This run uses the IHP SG13G2 PDK with a modified .lib file. The gates' delay, capacitance and power values were changed, so the results differ from those of the original IHP SG13G2. The other PDK files (.lef, .gds, wire RC) are unchanged.

<file path="src/rtl/uart_rx_fifo.sv">
// 8N1 UART receiver with a small byte FIFO behind a memory-mapped register window.
// The synchronizer, receiver FSM, FIFO, status flags and irq all run on sysclk.
module uart_rx_fifo #(
   parameter int CLKS_PER_BIT = 5208,
   parameter int FIFO_DEPTH   = 4
) (
   input  logic        sysclk,
   input  logic        reset,
   input  logic        rx,
   input  logic        rd,
   input  logic        wr,
   input  logic [3:0]  addr,
   input  logic [31:0] wdata,
   output logic [31:0] rdata,
   output logic        irq
);

   localparam int CW = $clog2(CLKS_PER_BIT);
   localparam int AW = $clog2(FIFO_DEPTH);
   localparam logic [CW-1:0] HALF_CNT  = CW'(CLKS_PER_BIT / 2 - 1);
   localparam logic [CW-1:0] LAST_CNT  = CW'(CLKS_PER_BIT - 1);
   localparam logic [AW:0]   DEPTH_CNT = (AW + 1)'(FIFO_DEPTH);

   typedef enum logic [2:0] {IDLE, START, DATA, STOP, WAITHI} rx_state_t;

   rx_state_t      state, state_n;
   logic [CW-1:0]  cnt, cnt_n;
   logic [2:0]     idx, idx_n;
   logic [7:0]     shreg, shreg_n;
   logic           stop_ok, frame_set;
   logic           rx_meta, rx_s;

   logic [7:0]     mem [FIFO_DEPTH];
   logic [AW-1:0]  wptr, rptr;
   logic [AW:0]    count;
   logic           rd_q, wr_q;
   logic           overrun, frame_err, rx_ie;
   logic           nonempty, full, pop, push, accept, overrun_set;
   logic           status_wr, ctrl_wr;
   logic           unused_wdata;

   assign unused_wdata = ^wdata[31:3];

   always_ff @(posedge sysclk or posedge reset) begin
      if (reset) begin
         rx_meta <= 1'b1;
         rx_s    <= 1'b1;
      end else begin
         rx_meta <= rx;
         rx_s    <= rx_meta;
      end
   end

   always_ff @(posedge sysclk or posedge reset) begin
      if (reset) begin
         state <= IDLE;
         cnt   <= '0;
         idx   <= '0;
         shreg <= '0;
      end else begin
         state <= state_n;
         cnt   <= cnt_n;
         idx   <= idx_n;
         shreg <= shreg_n;
      end
   end

   // Start is checked mid-bit; data and stop bits are sampled a full bit period apart.
   always_comb begin
      state_n   = state;
      cnt_n     = cnt + 1'b1;
      idx_n     = idx;
      shreg_n   = shreg;
      stop_ok   = 1'b0;
      frame_set = 1'b0;
      case (state)
         IDLE: begin
            cnt_n = '0;
            if (!rx_s) state_n = START;
         end
         START: begin
            if (cnt == HALF_CNT) begin
               cnt_n   = '0;
               idx_n   = '0;
               state_n = rx_s ? IDLE : DATA;
            end
         end
         DATA: begin
            if (cnt == LAST_CNT) begin
               shreg_n = {rx_s, shreg[7:1]};
               cnt_n   = '0;
               idx_n   = idx + 3'd1;
               if (idx == 3'd7) state_n = STOP;
            end
         end
         STOP: begin
            if (cnt == LAST_CNT) begin
               cnt_n = '0;
               if (rx_s) begin
                  stop_ok = 1'b1;
                  state_n = IDLE;
               end else begin
                  frame_set = 1'b1;
                  state_n   = WAITHI;
               end
            end
         end
         WAITHI: begin
            cnt_n = '0;
            if (rx_s) state_n = IDLE;
         end
         default: state_n = IDLE;
      endcase
   end

   assign nonempty    = (count != '0);
   assign full        = (count == DEPTH_CNT);
   assign pop         = rd & ~rd_q & (addr == 4'h0) & nonempty;
   // A same-edge pop frees a slot, so a full FIFO can still take the byte.
   assign accept      = ~full | pop;
   assign push        = stop_ok & accept;
   assign overrun_set = stop_ok & ~accept;
   assign status_wr   = wr & ~wr_q & (addr == 4'h4);
   assign ctrl_wr     = wr & ~wr_q & (addr == 4'h8);

   always_ff @(posedge sysclk) begin
      if (push) mem[wptr] <= shreg;
   end

   always_ff @(posedge sysclk or posedge reset) begin
      if (reset) begin
         wptr      <= '0;
         rptr      <= '0;
         count     <= '0;
         rd_q      <= 1'b0;
         wr_q      <= 1'b0;
         overrun   <= 1'b0;
         frame_err <= 1'b0;
         rx_ie     <= 1'b0;
         irq       <= 1'b0;
      end else begin
         rd_q <= rd;
         wr_q <= wr;
         if (push) wptr <= wptr + 1'b1;
         if (pop)  rptr <= rptr + 1'b1;
         if (push && !pop)      count <= count + 1'b1;
         else if (pop && !push) count <= count - 1'b1;
         overrun   <= overrun_set | (overrun & ~(status_wr & wdata[2]));
         frame_err <= frame_set | (frame_err & ~(status_wr & wdata[1]));
         if (ctrl_wr) rx_ie <= wdata[0];
         irq <= rx_ie & (nonempty | overrun | frame_err);
      end
   end

   always_comb begin
      rdata = '0;
      case (addr)
         4'h0: if (nonempty) rdata = {24'd0, mem[rptr]};
         4'h4: rdata = {27'd0, full, overrun, frame_err, full, nonempty};
         4'h8: rdata = {31'd0, rx_ie};
         default: rdata = '0;
      endcase
   end

endmodule

</file>
<file path="config.mk">
export PLATFORM = ihp-sg13g2
export DESIGN_NAME = uart_rx_fifo
export DESIGN_NICKNAME = d
export VERILOG_FILES = /design/src/rtl/uart_rx_fifo.sv
export SDC_FILE = /design/constraint.sdc
export NUM_CORES = 1
export LEC_CHECK = 0
export ABC_AREA = 1
export ABC_CLOCK_PERIOD_IN_PS = 1400
export BUFFER_PORTS_ARGS = -buffer_cell sg13g2_buf_2
export CAP_MARGIN = 20
export CORE_AREA = 30 30 125 166
export CTS_CLUSTER_DIAMETER = 30
export DETAILED_ROUTE_END_ITERATION = 16
export DIE_AREA = 0 0 155 196
export LIB_FILES = /design/modified/sg13g2_stdcell_typ_1p20V_25C.lib
export PLACE_DENSITY = 0.91
export SYNTH_ARGS = -nofsm -noshare
export SYNTH_HDL_FRONTEND = slang
export SYNTH_SLANG_ARGS = --single-unit
</file>
<file path="constraint.sdc">
create_clock -name sysclk -period 1.4 [get_ports sysclk]
set_input_delay 0.14 -clock sysclk [delete_from_list [all_inputs] [get_ports sysclk]]
set_output_delay 0.14 -clock sysclk [all_outputs]
set_load 0.02 [all_outputs]
</file>
<file path="ihp-sg13g2_excerpts/config.mk">
# Some lines of ihp-sg13g2/config.mk
# A value set with ?= is a default, which the design's own settings replace.
export DONT_USE_CELLS += \
sg13g2_lgcp_1 \
sg13g2_sighold \
sg13g2_slgcp_1 \
sg13g2_dfrbp_2
export CORE_MARGIN ?= 17.5
export PLACE_DENSITY ?= 0.65
export MIN_ROUTING_LAYER    ?= Metal2
export MAX_ROUTING_LAYER    ?= Metal5
</file>
<file path="ihp-sg13g2_excerpts/tech.lef">
# Some lines of ihp-sg13g2/lef/sg13g2_tech.lef
LAYER Metal1
  TYPE ROUTING ;
  DIRECTION HORIZONTAL ;
  PITCH 0.42 ;
  WIDTH 0.16 ;
END Metal1
LAYER Metal2
  TYPE ROUTING ;
  DIRECTION VERTICAL ;
  PITCH 0.48 ;
  WIDTH 0.20 ;
END Metal2
LAYER Metal3
  TYPE ROUTING ;
  DIRECTION HORIZONTAL ;
  PITCH 0.42 ;
  WIDTH 0.20 ;
END Metal3
LAYER Metal4
  TYPE ROUTING ;
  DIRECTION VERTICAL ;
  PITCH 0.48 ;
  WIDTH 0.20 ;
END Metal4
LAYER Metal5
  TYPE ROUTING ;
  DIRECTION HORIZONTAL ;
  PITCH 0.42 ;
  WIDTH 0.20 ;
END Metal5
# Some lines of ihp-sg13g2/lef/sg13g2_stdcell.lef
SITE CoreSite
  CLASS CORE ;
  SIZE 0.48 BY 3.78 ;
END CoreSite
</file>
<file path="ihp-sg13g2_excerpts/setRC.tcl">
# Some lines of ihp-sg13g2/setRC.tcl
# Resistance in kohm and capacitance in pF, per um of wire. Final timing uses extracted values instead.
set_layer_rc -layer Metal2 -resistance 2.53519E-03 -capacitance 1.69121E-04
set_layer_rc -layer Metal3 -resistance 1.54329E-03 -capacitance 1.82832E-04
set_layer_rc -layer Metal4 -resistance 6.31424E-04 -capacitance 1.66454E-04
set_layer_rc -layer Metal5 -resistance 6.84051E-04 -capacitance 8.57431E-05
set_wire_rc -signal -resistance 2.07259E-03 -capacitance 1.73072E-04
set_wire_rc -clock -resistance 2.48603E-03 -capacitance 1.44812E-04
</file>
<file path="ihp-sg13g2_excerpts/modified/cells.lib">
/* modified .lib (not the original values) */
/* Excerpt of the modified library that the flow read. It holds, for a selection of cell families,
   the type with the most instances after synthesis of run 1. Some cells of the worst setup path
   after layout of run 1 are included. Some of that path's arcs have their delay table, with only
   the index points near the path's slews and loads. Of an arc's conditions, only those that set its
   delay on the path are kept. The other tables are samples, cut to their first index points.
   Everything else is left out. */
/* /design/modified/sg13g2_stdcell_typ_1p20V_25C.lib (modified) */
library (sg13g2_stdcell_typ_1p20V_25C) {
  delay_model : table_lookup;
  capacitive_load_unit (1,pf);
  leakage_power_unit : "1pW";
  time_unit : "1ns";
  voltage_unit : "1V";
  input_threshold_pct_fall : 50;
  input_threshold_pct_rise : 50;
  nom_voltage : 1.2;
  output_threshold_pct_fall : 50;
  output_threshold_pct_rise : 50;
  slew_lower_threshold_pct_fall : 20;
  slew_lower_threshold_pct_rise : 20;
  slew_upper_threshold_pct_fall : 80;
  slew_upper_threshold_pct_rise : 80;
  power_lut_template (POWER_7x7ds1) {
    variable_1 : input_transition_time;
    variable_2 : total_output_net_capacitance;
  }
  lu_table_template (TIMING_DELAY_7x7ds1) {
    variable_1 : input_net_transition;
    variable_2 : total_output_net_capacitance;
  }
  power_lut_template (passive_POWER_7x1ds1) {
    variable_1 : input_transition_time;
  }
  cell (sg13g2_a21oi_1) {
    area : 9.072;
    cell_leakage_power : 125.925;
    pin (Y) {
      direction : "output";
      function : "!((A1*A2)+B1)";
      timing () {
        related_pin : "A1";
        timing_sense : negative_unate;
        timing_type : combinational;
        cell_fall (TIMING_DELAY_7x7ds1) {
          index_1 ("0.0186, 0.0966, 0.174, 0.3294");
          index_2 ("0.001, 0.0234");
          values ( \
            "0.0284308, 0.0966794", \
            "0.0494155, 0.126927", \
            "0.0625437, 0.15353", \
            "0.08073, 0.195661" \
          );
        }
      }
    }
    pin (A1) {
      direction : "input";
      capacitance : 0.00280295;
      rise_capacitance : 0.00277691;
      fall_capacitance : 0.00282899;
    }
    pin (A2) {
      direction : "input";
      capacitance : 0.00283603;
      rise_capacitance : 0.00287911;
      fall_capacitance : 0.00279294;
    }
    pin (B1) {
      direction : "input";
      capacitance : 0.00267681;
      rise_capacitance : 0.00274238;
      fall_capacitance : 0.00261124;
    }
  }
  cell (sg13g2_and3_1) {
    area : 12.7008;
    cell_leakage_power : 164.261;
    pin (X) {
      direction : "output";
      function : "(A*B*C)";
      timing () {
        related_pin : "A";
        timing_sense : positive_unate;
        timing_type : combinational;
        cell_rise (TIMING_DELAY_7x7ds1) {
          index_1 ("0.0186, 0.0966");
          index_2 ("0.001, 0.0234, 0.039");
          values ( \
            "0.0764153, 0.140682, 0.17805", \
            "0.103445, 0.168145, 0.205759" \
          );
        }
      }
    }
    pin (A) {
      direction : "input";
      capacitance : 0.00286536;
      rise_capacitance : 0.00285732;
      fall_capacitance : 0.0028734;
    }
    pin (B) {
      direction : "input";
      capacitance : 0.00284128;
      rise_capacitance : 0.00288888;
      fall_capacitance : 0.00279369;
    }
    pin (C) {
      direction : "input";
      capacitance : 0.0028504;
      rise_capacitance : 0.00291157;
      fall_capacitance : 0.00278924;
    }
  }
  cell (sg13g2_buf_1) {
    area : 7.2576;
    cell_leakage_power : 87.1504;
    pin (X) {
      direction : "output";
      function : "A";
      timing () {
        related_pin : "A";
        timing_sense : positive_unate;
        timing_type : combinational;
        cell_rise (TIMING_DELAY_7x7ds1) {
          index_1 ("0.0966, 0.174, 0.3294");
          index_2 ("0.039, 0.0648");
          values ( \
            "0.204448, 0.280571", \
            "0.227204, 0.303456", \
            "0.260957, 0.336865" \
          );
        }
      }
    }
    pin (A) {
      direction : "input";
      capacitance : 0.00219549;
      rise_capacitance : 0.00222395;
      fall_capacitance : 0.00216703;
    }
  }
  cell (sg13g2_dfrbpq_1) {
    area : 48.9888;
    cell_leakage_power : 479.885;
    pin (Q) {
      direction : "output";
      function : "IQ";
      timing () {
        related_pin : "CLK";
        timing_sense : non_unate;
        timing_type : rising_edge;
        cell_rise (TIMING_DELAY_7x7ds1) {
          index_1 ("0.0186, 0.0966");
          index_2 ("0.0234, 0.039");
          values ( \
            "0.192754, 0.230439", \
            "0.225941, 0.263727" \
          );
        }
      }
    }
    pin (CLK) {
      direction : "input";
      capacitance : 0.00296356;
      rise_capacitance : 0.0031772;
      fall_capacitance : 0.0027143;
      internal_power () {
        rise_power (passive_POWER_7x1ds1) {
          index_1 ("0.0186, 0.0966");
          values ( \
            "0.0127038, 0.0122596" \
          );
        }
      }
    }
    pin (D) {
      direction : "input";
      capacitance : 0.00151899;
      rise_capacitance : 0.0015082;
      fall_capacitance : 0.0015298;
    }
    pin (RESET_B) {
      direction : "input";
      capacitance : 0.00544273;
      rise_capacitance : 0.00545335;
      fall_capacitance : 0.00543387;
    }
    ff (IQ,IQN) {
      clear : "RESET_B'";
      clocked_on : "CLK";
      next_state : "D";
    }
  }
  cell (sg13g2_inv_1) {
    area : 5.4432;
    cell_leakage_power : 44.1022;
    pin (Y) {
      direction : "output";
      function : "!(A)";
      timing () {
        related_pin : "A";
        timing_sense : negative_unate;
        timing_type : combinational;
        cell_rise (TIMING_DELAY_7x7ds1) {
          index_1 ("0.0186, 0.0966, 0.174");
          index_2 ("0.001, 0.0234, 0.039");
          values ( \
            "0.0248833, 0.102725, 0.155046", \
            "0.0481984, 0.154129, 0.208534", \
            "0.0598458, 0.194846, 0.255597" \
          );
        }
      }
    }
    pin (A) {
      direction : "input";
      capacitance : 0.00255203;
      rise_capacitance : 0.00259809;
      fall_capacitance : 0.00250598;
    }
  }
  cell (sg13g2_mux2_1) {
    area : 18.144;
    cell_leakage_power : 189.681;
    pin (X) {
      direction : "output";
      function : "(!S*A0)+(S*A1)";
      timing () {
        related_pin : "A0";
        timing_sense : positive_unate;
        timing_type : combinational;
        cell_rise (TIMING_DELAY_7x7ds1) {
          index_1 ("0.0186, 0.0966");
          index_2 ("0.001, 0.0234");
          values ( \
            "0.0940926, 0.1782", \
            "0.136389, 0.220893" \
          );
        }
      }
    }
    pin (A0) {
      direction : "input";
      capacitance : 0.00266933;
      rise_capacitance : 0.00271009;
      fall_capacitance : 0.00262856;
    }
    pin (A1) {
      direction : "input";
      capacitance : 0.00276923;
      rise_capacitance : 0.00280982;
      fall_capacitance : 0.00272863;
    }
    pin (S) {
      direction : "input";
      capacitance : 0.0048483;
      rise_capacitance : 0.00489273;
      fall_capacitance : 0.00480387;
    }
  }
  cell (sg13g2_nand2_1) {
    area : 7.2576;
    cell_leakage_power : 98.3072;
    pin (Y) {
      direction : "output";
      function : "!(A*B)";
      internal_power () {
        related_pin : "B";
        rise_power (POWER_7x7ds1) {
          index_1 ("0.0186, 0.0966, 0.174");
          index_2 ("0.001, 0.0234");
          values ( \
            "0.00276214, 0.00297105", \
            "0.00254612, 0.00277829", \
            "0.00271086, 0.00269097" \
          );
        }
      }
    }
    pin (A) {
      direction : "input";
      capacitance : 0.00277049;
      rise_capacitance : 0.00281053;
      fall_capacitance : 0.00273045;
    }
    pin (B) {
      direction : "input";
      capacitance : 0.002859;
      rise_capacitance : 0.00297219;
      fall_capacitance : 0.00274579;
    }
  }
  cell (sg13g2_nand2b_1) {
    area : 9.072;
    pin (Y) {
      direction : "output";
      function : "!(!A_N*B)";
      timing () {
        related_pin : "A_N";
        timing_sense : positive_unate;
        timing_type : combinational;
        cell_fall (TIMING_DELAY_7x7ds1) {
          index_1 ("0.0186, 0.0966");
          index_2 ("0.001, 0.0234");
          values ( \
            "0.0419757, 0.10632", \
            "0.0635549, 0.128296" \
          );
        }
      }
    }
    pin (A_N) {
      direction : "input";
      capacitance : 0.00215249;
      rise_capacitance : 0.00218122;
      fall_capacitance : 0.00212377;
    }
    pin (B) {
      direction : "input";
      capacitance : 0.00290436;
      rise_capacitance : 0.00301796;
      fall_capacitance : 0.00279076;
    }
  }
  cell (sg13g2_nor2_1) {
    area : 7.2576;
    cell_leakage_power : 85.4112;
    pin (Y) {
      direction : "output";
      function : "!(A+B)";
      timing () {
        related_pin : "A";
        timing_sense : negative_unate;
        timing_type : combinational;
        cell_rise (TIMING_DELAY_7x7ds1) {
          index_1 ("0.0186, 0.0966");
          index_2 ("0.001, 0.0234, 0.039");
          values ( \
            "0.0453037, 0.18675, 0.283712", \
            "0.0708594, 0.220363, 0.317651" \
          );
        }
      }
    }
    pin (A) {
      direction : "input";
      capacitance : 0.00273661;
      rise_capacitance : 0.00271096;
      fall_capacitance : 0.00276226;
    }
    pin (B) {
      direction : "input";
      capacitance : 0.00262715;
      rise_capacitance : 0.00269349;
      fall_capacitance : 0.00256081;
    }
  }
  cell (sg13g2_o21ai_1) {
    area : 9.072;
    cell_leakage_power : 187.427;
    pin (Y) {
      direction : "output";
      function : "!((A1+A2)*B1)";
      timing () {
        related_pin : "B1";
        timing_sense : negative_unate;
        timing_type : combinational;
        when : "(!A1 * A2)";
        cell_rise (TIMING_DELAY_7x7ds1) {
          index_1 ("0.0186, 0.0966");
          index_2 ("0.001, 0.0234");
          values ( \
            "0.0191342, 0.07582", \
            "0.0364942, 0.107497" \
          );
        }
      }
      internal_power () {
        related_pin : "B1";
        rise_power (POWER_7x7ds1) {
          index_1 ("0.0186, 0.0966");
          index_2 ("0.001, 0.0234, 0.039");
          values ( \
            "0.00226124, 0.00294696, 0.00293678", \
            "0.00205646, 0.00263182, 0.00268385" \
          );
        }
      }
    }
    pin (A1) {
      direction : "input";
      capacitance : 0.00364127;
      rise_capacitance : 0.00374131;
      fall_capacitance : 0.00354123;
    }
    pin (A2) {
      direction : "input";
      capacitance : 0.00360785;
      rise_capacitance : 0.00380974;
      fall_capacitance : 0.00340595;
    }
    pin (B1) {
      direction : "input";
      capacitance : 0.0034664;
      rise_capacitance : 0.00356359;
      fall_capacitance : 0.00336921;
    }
  }
  cell (sg13g2_tiehi) {
    area : 7.2576;
    cell_leakage_power : 65.6147;
    pin (L_HI) {
      direction : "output";
      function : "1";
    }
  }
  cell (sg13g2_xnor2_1) {
    area : 14.5152;
    cell_leakage_power : 169.447;
    pin (Y) {
      direction : "output";
      function : "!(A^B)";
      timing () {
        related_pin : "A";
        timing_sense : non_unate;
        timing_type : combinational;
        cell_rise (TIMING_DELAY_7x7ds1) {
          index_1 ("0.0186, 0.0966");
          index_2 ("0.001, 0.0234");
          values ( \
            "0.0369893, 0.126762", \
            "0.0557177, 0.148636" \
          );
        }
      }
    }
    pin (A) {
      direction : "input";
      capacitance : 0.00584666;
      rise_capacitance : 0.00588118;
      fall_capacitance : 0.00581214;
    }
    pin (B) {
      direction : "input";
      capacitance : 0.00529184;
      rise_capacitance : 0.00531399;
      fall_capacitance : 0.00526969;
    }
  }
}
</file>
(results with the modified .lib)
; ---- Use of the excerpt's cells after synthesis of run 1
[synth_cell_usage]
columns = cell_type, n, total_area_um2
row1 = nand2_1, 103, 747.5
row2 = dfrbpq_1, 74, 3625.2
row3 = inv_1, 56, 304.8
row4 = o21ai_1, 54, 489.9
row5 = buf_1, 30, 217.7
row6 = a21oi_1, 28, 254.0
row7 = nor2_1, 15, 108.9
row8 = nand2b_1, 12, 108.9
row9 = xnor2_1, 7, 101.6
row10 = and3_1, 2, 25.4
row11 = mux2_1, 1, 18.1
row12 = tiehi, 1, 7.3
row13 = other types (20), 79, 863.5
row14 = all cells, 462, 6872.8

; ---- Worst setup path after layout of run 1, arc by arc
; Loads are pin plus wire capacitance. Wire resistance can move a delay away from a plain table lookup.
[layout_path_start]
path_kind = flip-flop to output port
launch_clock_arrival_ns = 0.3465
[layout_arcs]
columns = cell_type, arc, edge_in_out, input_wire_delay_ns, in_slew_ns, fanout, output_load_pF, arc_delay_ns, t_out_ns
row1 = dfrbpq_1, CLK -> Q, rise -> rise, 0.0000, 0.0368, 6, 0.0282, 0.2118, 0.5583
row2 = buf_1, A -> X, rise -> rise, 0.0005, 0.1045, 8, 0.0395, 0.2076, 0.7664
row3 = a21oi_1, A1 -> Y, rise -> fall, 0.0001, 0.1760, 1, 0.0050, 0.0788, 0.8454
row4 = o21ai_1, B1 -> Y, fall -> rise, 0.0000, 0.0532, 1, 0.0038, 0.0348, 0.8802
row5 = a21oi_1, A1 -> Y, rise -> fall, 0.0000, 0.0563, 1, 0.0051, 0.0517, 0.9319
row6 = nand2b_1, A_N -> Y, fall -> fall, 0.0001, 0.0390, 1, 0.0068, 0.0643, 0.9963
row7 = o21ai_1, B1 -> Y, fall -> rise, 0.0001, 0.0363, 1, 0.0038, 0.0306, 1.0269
row8 = buf_2, A -> X, rise -> rise, 0.0000, 0.0580, 1, 0.0259, 0.1198, 1.1468
[layout_capture]
t_arrival_ns = 1.1473
t_required_ns = 1.2600
slack_ns = 0.1127

(results with the modified .lib)
==> results of run 1 <==
## layout make-up
type	instances	area, sq um	area share [%]
repair buffers	51	499	6.31
tie cells	56	406	5.14
clock buffers	23	479	6.06
flip-flops and latches	74	3630	45.9
inverters	61	352	4.45
multi-input cells	288	2540	32.2
## flip-flops by register name, indices dropped and copies added, names as in the netlist, 2 cells and up
name	flops
idx	3
wptr	2
cnt	13
rptr	2
state	3
count	3
shreg	8
mem	32
## Yosys cell counts, drive strengths merged
library cell,instances
a21o,1
nand3,18
a22oi,4
mux2,1
nor3,5
and2,1
and3,2
inv,61
nor2,22
xnor2,7
nand2,109
nand4,12
nor2b,4
o21ai,54
dfrbpq,74
nand3b,3
xor2,2
nand2b,13
nor4,1
tielo,1
a21oi,29
buf,37
tiehi,1
## metal layers
metal | GRT usage (%) | part of all wire (%)
Metal2 | 16.8 | 59
Metal3 | 6.72 | 32
Metal4 | 0.280 | 8.7
Metal5 | 0 | 0
## what timing repair did
action / 4_1_cts / 5_1_grt
endpoints found under the hold margin: 4 / 2
gates resized for setup: 0 / 4
endpoints found under the setup margin: 0 / 5
hold buffers: 4 / 2
## worst max-delay path, stage by stage, from the launching register on
cell and delay (ps):
dfrbpq_1 210, buf_1 210, a21oi_1 80, o21ai_1 30
a21oi_1 50, nand2b_1 60, o21ai_1 30, buf_2 120
## per-stage QoR
| stage | setup slack, ps | instance area (sq um) |
|---|---|---|
| 2_1_floorplan | 147 | 7260 |
| 3_3_place_gp | 200 | 7320 |
| 3_5_place_dp | 140 | 7320 |
| 4_1_cts | 57.2 | 7870 |
| 5_1_grt | -2.29 | 7910 |
| 6_report | 113 | 7910 |
## worst max path at each step
stage,endpoint,start,cells past startpoint
detailed placement,mem[3][5],addr[0],13
global route,rdata[0],rptr[0],7
CTS,rdata[4],rptr[1],7
global placement,mem[3][6],addr[0],13
floorplan,cnt[0],reset,1
finish,rdata[0],rptr[0],7
## logic make-up (layout without fill, tap and decap cells)
| kind of cell | after synthesis | after routing | synth area share (%) |
|---|---|---|---|
| multiplexers | 1 | 1 | 0.264 |
| flip-flops | 74 | 74 | 52.7 |
| AND/OR/NAND/NOR | 190 | 190 | 23.0 |
| XOR/XNOR | 9 | 9 | 1.90 |
| buffers and inverters | 98 | 135 | 10.0 |
| AO/OA/AOI/OAI | 88 | 88 | 11.9 |
| other | 2 | 56 | 0.211 |
## report_power, final
| part | internal [mW] | total, mW | switching (mW) |
|---|---|---|---|
| clock | 1.64 | 2.21 | 0.567 |
| sequential | 3.50 | 3.60 | 0.102 |
| combinational | 0.410 | 0.973 | 0.563 |
| total | 5.55 | 6.78 | 1.23 |
==> results.md, run 1 <==
* Status: finished with violations
* Failing checks: fanout limit
* Drt first pass iters at 4
* Final ANT Viol Nets at 0
* Chip width at between 150 and 200 um
* WL final at 12400 um
* Flops & latches, synth at between 70 and 80
* Most frequent cells in the layout: nand2_1, dfrbpq_1, inv_1, o21ai_1, tiehi
* Mapped Cells at ~460
* Placer's final routability congestion estimate at 0.485
* Global-route wire length before repair at approximately 19000 um
* Hold path depth at 4
* # H-tree levels at 4
* CP arrival at ~1200 ps
* RR Endpoint: mem[1][7]
* Final max-slew violation count at 0
* Tot GR Track Use at between 5 and 6%
* Slew @ Worst Pin at 231 ps
* Hpwl dp at a little under 10000 um
* Register area share after synthesis at 52.7%
* Hold EP: overrun
* CTS Buf Count at 17
* Non-Filler Instances at 553
* Total power draw at 6.78 mW
* Share of the synthesized area in the top cell type at a little over half
* Input/output buffers at 20
* Initial antenna violation count at 0
* Hold WS at 46.2 ps
* CTS tree: done
* Ranking of synthesized cells by area: dfrbpq_1, nand2_1, o21ai_1, inv_1, a21oi_1
* Fin crit period at approximately 1300 ps
* CTS sink count at 74
* Setup Viol. Count Final at 0
* Peak VDD IR at around 8200 uV
* Maxcap violations at 0
* Pleak at 366 nW
* Dominant cell type by area after synthesis: dfrbpq_1
* Final hold violations at 0
* Metal3 WL at 3960 um
* Synthesized area per cell at about 15 sq um
* Netlist cell types at 32
* Worst-Skew Late Latency at ~350 ps
* Metal2 Wirelength at around 7300 um
* Mapped cell area at about 6900 sq um
* Worst R2R Start: cnt[10]
* Num ports at 74
* Synthesis Warnings at 1
* F_max at 777 MHz
* Hold path startpoint: wdata[2]
* Row cnt at 35
* Vias per cell at around 5.8
* Clk root buf: buf_4
* R2R cell count at 11
* Initial core utilization at a little over half
* Setup bufs post-CTS at 0
* Max FO, Critical Path at 8
* Die Ht at roughly 200 um
* Core Area at 12500 sq um
* Worst clock skew at approximately 3.2 ps
* Fin util at between 60% and 70%
* Share of post-route cells with drive strength above 1 at roughly 14%
* Power Density at about 860 nW/um^2
* Inserted Diodes at 0
* Worst hold path class: in2reg
* Setup Crit Path Kind: reg2out
* N_taps at 0
* Largest net degree at the start of global routing at 17
* Die area at around 30000 sq um
* Layout fillers at 610
* R2R Setup Slk at approximately 120 ps
* Global route overflow at 0
* CP Launch Type: flip-flop
* DRC errors left at 0
* Crit end category: output port
* Clk pin slew, worst setup/hold paths at 40 ps
* Placed cells at 524
* Initial DRC count at around 240
* Number of global-route vias before repair at ~3k
* Slew headroom at about nine tenths
* CTS Buffer Depth at 2
* P&R area growth vs syn at 15.0%
* Max-fanout violation count at 1
* Period utilisation layout at 91.9%
* Wire length on Metal4 at 1080 um
* Critical Path RT at 1260 ps
* Total number of vias at 3206
* Total Neg Setup Slack at 0 ps
* DR WL/cell at between 20 and 25 um
* Commonest non-fill, non-tap cell in the layout: nand2_1
* Final nets at 590
(Power assumes the default switching activity.)
==> run 2, diff against run 1 <==
==> config.mk (replaced) <==
export PLATFORM = ihp-sg13g2
export DESIGN_NAME = uart_rx_fifo
export DESIGN_NICKNAME = d
export VERILOG_FILES = /design/src/rtl/uart_rx_fifo.sv
export SDC_FILE = /design/constraint.sdc
export NUM_CORES = 1
export LEC_CHECK = 0
export ABC_CLOCK_PERIOD_IN_PS = 1400
export BUFFER_PORTS_ARGS = -buffer_cell sg13g2_buf_2
export CAP_MARGIN = 20
export CORE_AREA = 30 30 123 163
export CTS_CLUSTER_DIAMETER = 30
export DETAILED_ROUTE_END_ITERATION = 16
export DIE_AREA = 0 0 153 193
export LIB_FILES = /design/modified/sg13g2_stdcell_typ_1p20V_25C.lib
export PLACE_DENSITY = 0.92
export SYNTH_ARGS = -nofsm -noshare
export SYNTH_HDL_FRONTEND = slang
export SYNTH_SLANG_ARGS = --single-unit
(results with the modified .lib)
==> run 2 against run 1 <==
The flow still finishes with violations (fanout limit); maximum frequency down 4.4%; wire length down 5.6%; critical path depth up 1; utilization up 1.4 points; via count down 20%; hold slack better by 5.6 ps; total power down 6.9%; worst setup slack worse by 59 ps.
==> results.md, run 2 <==
* Status: finished with violations
* Failing checks: fanout limit
* Final nets at around 470
* Metal2 Wirelength at 7060 um
* Largest net degree at the start of global routing at 17
* Wire length on Metal4 at around 530 um
* CTS sink count at 74
* Die Ht at ~190 um
* Final ANT Viol Nets at 0
* Metal3 WL at slightly above 4000 um
* Global-route wire length before repair at 17600 um
* Input/output buffers at 20
* Setup Viol. Count Final at 0
* Initial antenna violation count at 0
* Inserted Diodes at 0
* Peak VDD IR at approximately 11000 uV
* Total number of vias at 2574
* Ranking of synthesized cells by area: dfrbpq_1, mux2_1, mux4_1, buf_1, nor2_1
* Die area at 29500 sq um
* Hold path depth at 4
* Setup Crit Path Kind: reg2reg
* Placer's final routability congestion estimate at 0.523
* Slew @ Worst Pin at 328 ps
* Vias per cell at ~6
* Crit end category: flip-flop
* Critical Path RT at 1640 ps
* Post-Layout Inst Area at approximately 8000 sq um
* CP arrival at 1590 ps
* P&R area growth vs syn at 20.4%
* Number of gates on the worst path with buffers counted at 8
* Mapped Cells at 330
* Row cnt at 35
* Initial core utilization at ~54%
* Worst clock skew at roughly 6.5 ps
* Period utilisation layout at between 90% and 100%
* Total power draw at 6.31 mW
* Largest registers: mem: 32 flops, cnt: 13 flops, shreg: 8 flops
* Final max-slew violation count at 0
* Synthesis Warnings at 1
* Global route overflow at 0
* N_taps at 0
* Register area share after synthesis at a little under three fifths
* Number of global-route vias before repair at 2568
* Share of post-route cells with drive strength above 1 at between 10% and 20%
* Maxcap violations at 0
* Flops & latches, synth at 74
* Most frequent cells in the layout: dfrbpq_1, mux2_1, tiehi
* WL final at around 12000 um
* Commonest non-fill, non-tap cell in the layout: dfrbpq_1
* Post-synth top cells: dfrbpq_1, mux2_1, buf_1
* Placed cells at 400
* Power Density at between 700 and 800 nW/um^2
* Most used DFF post-synth: dfrbpq_1
* CTS tree: done
* Worst-Skew Late Latency at approximately 350 ps
* Initial DRC count at 119
* Max FO, Critical Path at 8
* Clk pin slew, worst setup/hold paths at roughly 40 ps
* R2R cell count at 8
* Drt first pass iters at 4
* F_max at roughly 740 MHz
* Slew headroom at 86.9%
* Clk root buf: buf_4
* Synthesized area per cell at ~20 sq um
* DRC errors left at 0
* Largest register by flop count: mem
* Most numerous cell on the critical path: nor4_2
* Slowest cell on the critical path: mux2_1
* Core Area at roughly 12000 sq um
* Worst hold path class: in2reg
* CP cell instances: nor4_2, nand4_1, buf_2, nor4_2, nand2_2, nor3_2, buf_8, mux2_1
* Max reg flops at 32
* CTS Buf Count at 17
* Final worst slack at between 50 and 60 ps
* CP max stage delay at ~200 ps
* CP Launch Type: flip-flop
* Chip width at approximately 150 um
* Hpwl dp at a little under 9000 um
* DP Worst Slack at between 20 and 25 ps
* Fin crit period at 1350 ps
* Netlist cell types at 32
* Tot GR Track Use at 5.44%
* Non-Filler Instances at 440
* Crit path max-delay family: simple AND/OR/NAND/NOR gates
* Dominant cell type by area after synthesis: dfrbpq_1
* WP buf/inv at 2
* Pleak at roughly 340 nW
* Top-count cell post-synth: dfrbpq_1
* Max-fanout violation count at 1
* Area after DPL at slightly above 7000 sq um
* Share of the synthesized area in the top cell type at a little under three fifths
* Num ports at 74
* Layout fillers at approximately 570
* RSZ-0062 raised after global routing: true
* Final hold violations at 0
* DR WL/cell at ~27 um
* # H-tree levels at 4
* CTS Buffer Depth at 2
* Mapped cell area at around 6600 sq um
[run 2: cell types whose count changed in the layout (fill, tap and decap cells not counted), sizes merged, moves of 8 or more]
cell	previous run	this run
a21oi	29	2
nand2	109	21
mux4	0	8
inv	61	12
o21ai	54	13
nor2	22	31
and2	1	10
buf	68	84
mux2	1	43
nand2b	13	2
[run 2: what timing repair did]
| item | CTS | global route |
|---|---|---|
| endpoints found under the hold margin | 5 | 1 |
| gates cloned | 0 | 0 |
| hold buffers | 5 | 1 |
| pin swaps | 0 | 2 |
| setup endpoints to repair | 11 | 26 |
| setup buffers | 0 | 2 |
| gates resized for setup | 6 | 8 |
[run 2: worst min-delay path, delay by kind of cell]
kind	cells	cell delay (ps)
compound gates	2	80
simple gates	1	50
buf+inv	1	90
[run 2: path summary, 6_finish.rpt]
| path | startpoint | endpoint | slack (ps) |
|---|---|---|---|
| worst min register to register | rx_meta | rx_s | 170 |
| worst max register to register | cnt[3] | mem[2][7] | 50 |
| worst max-delay path | cnt[3] | mem[2][7] | 50 |
| min in group asynchronous | reset | cnt[12] | 190 |
| worst min-delay path | addr[2] | overrun | 50 |
| max in group asynchronous | reset | idx[1] | 890 |
[run 2: cells by family after synthesis]
| logic type | share of synthesized area (%) |
|---|---|
| and+or+nand+nor | 16.3 |
| other | 0.221 |
| AOI/OAI and AO/OA | 3.17 |
| buffers and inverters | 4.74 |
| xor gates and xnor gates | 3.97 |
| muxes | 16.5 |
| DFF | 55.1 |
[run 2: layer usage]
layer	share of wire (%)	global-route usage [%]	up-vias
Metal2	60	16.1	1158
Metal1	-	-	1340
Metal3	35	6.77	76
Metal5	0	0	-
Metal4	4.5	0.0781	0
[run 2: cell type report]
| type | count | area [sq um] | share of cell area [%] |
|---|---|---|---|
| timing repair buffer | 58 | 597 | 7.54 |
| sequential | 74 | 3640 | 46.0 |
| clock buffer | 32 | 544 | 6.88 |
| inverter | 12 | 65.3 | 0.825 |
| tie | 56 | 406 | 5.13 |
| multi-input combinational | 208 | 2670 | 33.7 |
[run 2: report_power, final]
| group | total (mW) | internal [mW] | switching [mW] |
|---|---|---|---|
| combinational | 0.395 | 0.228 | 0.167 |
| clock | 2.36 | 1.76 | 0.596 |
| sequential | 3.56 | 3.48 | 0.0858 |
[run 2: through the flow]
stage                     util (%)  hold slack (ps)  setup TNS (ps)
after floorplan                  -              159            -337
after global placement        58.8              160               0
after detailed placement      58.8              160               0
after CTS                     64.1            0.225           -1.67
after global routing          64.6             25.4           -10.6
final                         64.6             51.8               0
==> run 3, diff against run 2 <==
--- a/config.mk
+++ b/config.mk
@@ -8,12 +8,13 @@
 export ABC_CLOCK_PERIOD_IN_PS = 1400
 export BUFFER_PORTS_ARGS = -buffer_cell sg13g2_buf_2
 export CAP_MARGIN = 20
-export CORE_AREA = 30 30 123 163
+export CORE_AREA = 30 30 122 162
+export CTS_BUF_LIST = sg13g2_buf_4
 export CTS_CLUSTER_DIAMETER = 30
 export DETAILED_ROUTE_END_ITERATION = 16
-export DIE_AREA = 0 0 153 193
+export DIE_AREA = 0 0 152 192
 export LIB_FILES = /design/modified/sg13g2_stdcell_typ_1p20V_25C.lib
-export PLACE_DENSITY = 0.92
+export PLACE_DENSITY = 0.93
 export SYNTH_ARGS = -nofsm -noshare
 export SYNTH_HDL_FRONTEND = slang
 export SYNTH_SLANG_ARGS = --single-unit
(results with the modified .lib)
==> run 3 against run 2 <==
The run still ends with fanout limit unresolved; sequential share of layout area up 1.2 points; worst setup slack worse by 4.2 ps; highest routed layer is now Metal5; critical path type unchanged; non-clock buffer count down 4; largest cell class unchanged.
==> results.md, run 3 (synthesis results as in run 2) <==
* Largest register by flop count: mem
* Most numerous cell on the critical path: nor4_2
* CP arrival at 1550 ps
* CTS Buffer Depth at 2
* Slowest cell on the critical path: dfrbpq_2
* Largest registers: mem: 32 flops, cnt: 13 flops, shreg: 8 flops
* Max FO, Critical Path at 8
* Total number of vias at roughly 2.5k
* Metal2 Wirelength at approximately 6200 um
* # H-tree levels at 4
* Hpwl dp at about 8500 um
* Largest net degree at the start of global routing at 17
* Die area at just under 30000 sq um
* Initial antenna violation count at 0
* Pleak at ~320 nW
* Final ANT Viol Nets at 0
* Placer's final routability congestion estimate at between 0.5 and 0.6
* Non-Filler Instances at 436
* Status: finished with violations
* CTS sink count at 74
* Peak VDD IR at between 4000 and 5000 uV
* Max reg flops at 32
* Post-Layout Inst Area at roughly 7700 sq um
* Final nets at around 460
* DRC errors left at 0
* Commonest non-fill, non-tap cell in the layout: dfrbpq_1
* Tot GR Track Use at ~5.4%
* WL final at 10900 um
* Final max-slew violation count at 0
* Initial core utilization at 55.8%
* Failing checks: fanout limit
* N_taps at 0
* Global route overflow at 0
* Row cnt at 34
* Clk root buf: buf_4
* Slew @ Worst Pin at 291 ps
* Maxcap violations at 0
* Highest routed layer: Metal5
* Sequential cell area at 3640 sq um
* Inserted Diodes at 0
* Metal3 WL at between 4000 and 5000 um
* Fin crit period at between 1000 and 1500 ps
* Worst hold path class: in2reg
* F_max at about 740 MHz
* CP Launch Type: flip-flop
* Num ports at 74
* Wire length on Metal4 at 479 um
* Setup Viol. Count Final at 0
* Worst-Skew Late Latency at roughly 300 ps
* Core Area at between 10000 and 15000 sq um
* Clk pin slew, worst setup/hold paths at approximately 50 ps
* Period utilisation layout at between 90% and 100%
* Number of global-route vias before repair at about 2.6k
* Setup Crit Path Kind: reg2reg
* CTS Buf Count at 17
* P&R area growth vs syn at 17.2%
* CP max stage delay at roughly 190 ps
* CP cell instances: nor4_2, nand4_1, buf_2, nor4_2, nand2_2, nor3_2, buf_8, mux2_1
* Input/output buffers at 20
* Critical Path RT at 1600 ps
* Placed cells at 399
* Drt first pass iters at 4
* Vias per cell at between 5 and 6
* Most frequent cells in the layout: dfrbpq_1, mux2_1, tiehi
* Share of post-route cells with drive strength above 1 at between 15 and 20%
* Max-fanout violation count at 1
* Final hold violations at 0
* Global-route wire length before repair at 17100 um
* Crit end category: flip-flop
* Power Density at ~710 nW/um^2
* Initial DRC count at ~120
* Slew headroom at 88.4%
* Area after DPL at 7220 sq um
* DR WL/cell at about 25 um
* Chip width at about 150 um
* Layout fillers at between 500 and 600
* Worst clock skew at approximately 9.8 ps
* CTS tree: done
* Die Ht at between 150 and 200 um
* Multi-input logic area at 2650 sq um
* RSZ-0062 raised after global routing: true
-- run 3: routing by layer --
| layer | up-vias | global-route usage, % |
|---|---|---|
| Metal1 | 1331 | - |
| Metal2 | 1108 | 14.7 |
| Metal3 | 59 | 7.54 |
| Metal4 | 3 | 0.0941 |
| Metal5 | - | 0 |
-- run 3: critical path: cells and delay by family (launching register included) --
family / cells / cell delay (ps)
multiplexers: 1 / 190
buffers and inverters: 2 / 250
AND/OR/NAND/NOR: 5 / 610
flip-flops: 1 / 190
-- run 3: path summary, 6_finish.rpt --
kind | from | end | slack, ps | cells past startpoint
worst max-delay path | cnt[8] | mem[2][6] | 50 | 8
worst min-delay path | wdata[0] | rx_ie | 50 | 2
worst max register to register | cnt[8] | mem[2][6] | 50 | 8
worst min register to register | rx_meta | rx_s | 170 | 0
max in group asynchronous | reset | overrun | 850 | 4
min in group asynchronous | reset | cnt[8] | 250 | 2
-- run 3: timing repair --
action	4_1_cts	5_1_grt
setup endpoints to repair	17	31
hold buffers	3	0
pin swaps	0	1
endpoints found under the hold margin	3	0
resized for setup	2	6
setup buffers	0	2
-- run 3: where the power goes --
group	switching, mW	internal, mW	total (mW)
clock network	0.501	0.994	1.50
registers	0.0653	3.46	3.53
logic	0.183	0.244	0.427
-- run 3: cell type report --
cell class | instances | area share (%)
flip-flops and latches | 74 | 47.2
clock buffers | 23 | 4.33
multi-input cells | 208 | 34.4
tie cells | 56 | 5.27
inverters | 12 | 0.848
repair buffers | 54 | 7.32
clock inverters | 9 | 0.636
-- run 3: through the flow --
stage | total power [mW] | setup TNS, ps | util, % | setup slack (ps) | hold WS (ps)
floorplan | 3.87 | -337 | - | -42.1 | 159
global placement | 3.95 | 0 | 61.3 | 32.9 | 160
detailed placement | 3.97 | -190 | 61.3 | -24.4 | 162
CTS | 5.46 | 0 | 65.1 | 7.87 | 26.7
global route | 5.61 | -67.9 | 65.4 | -19.9 | 11.2
finish | 5.45 | 0 | 65.4 | 49.1 | 50.4
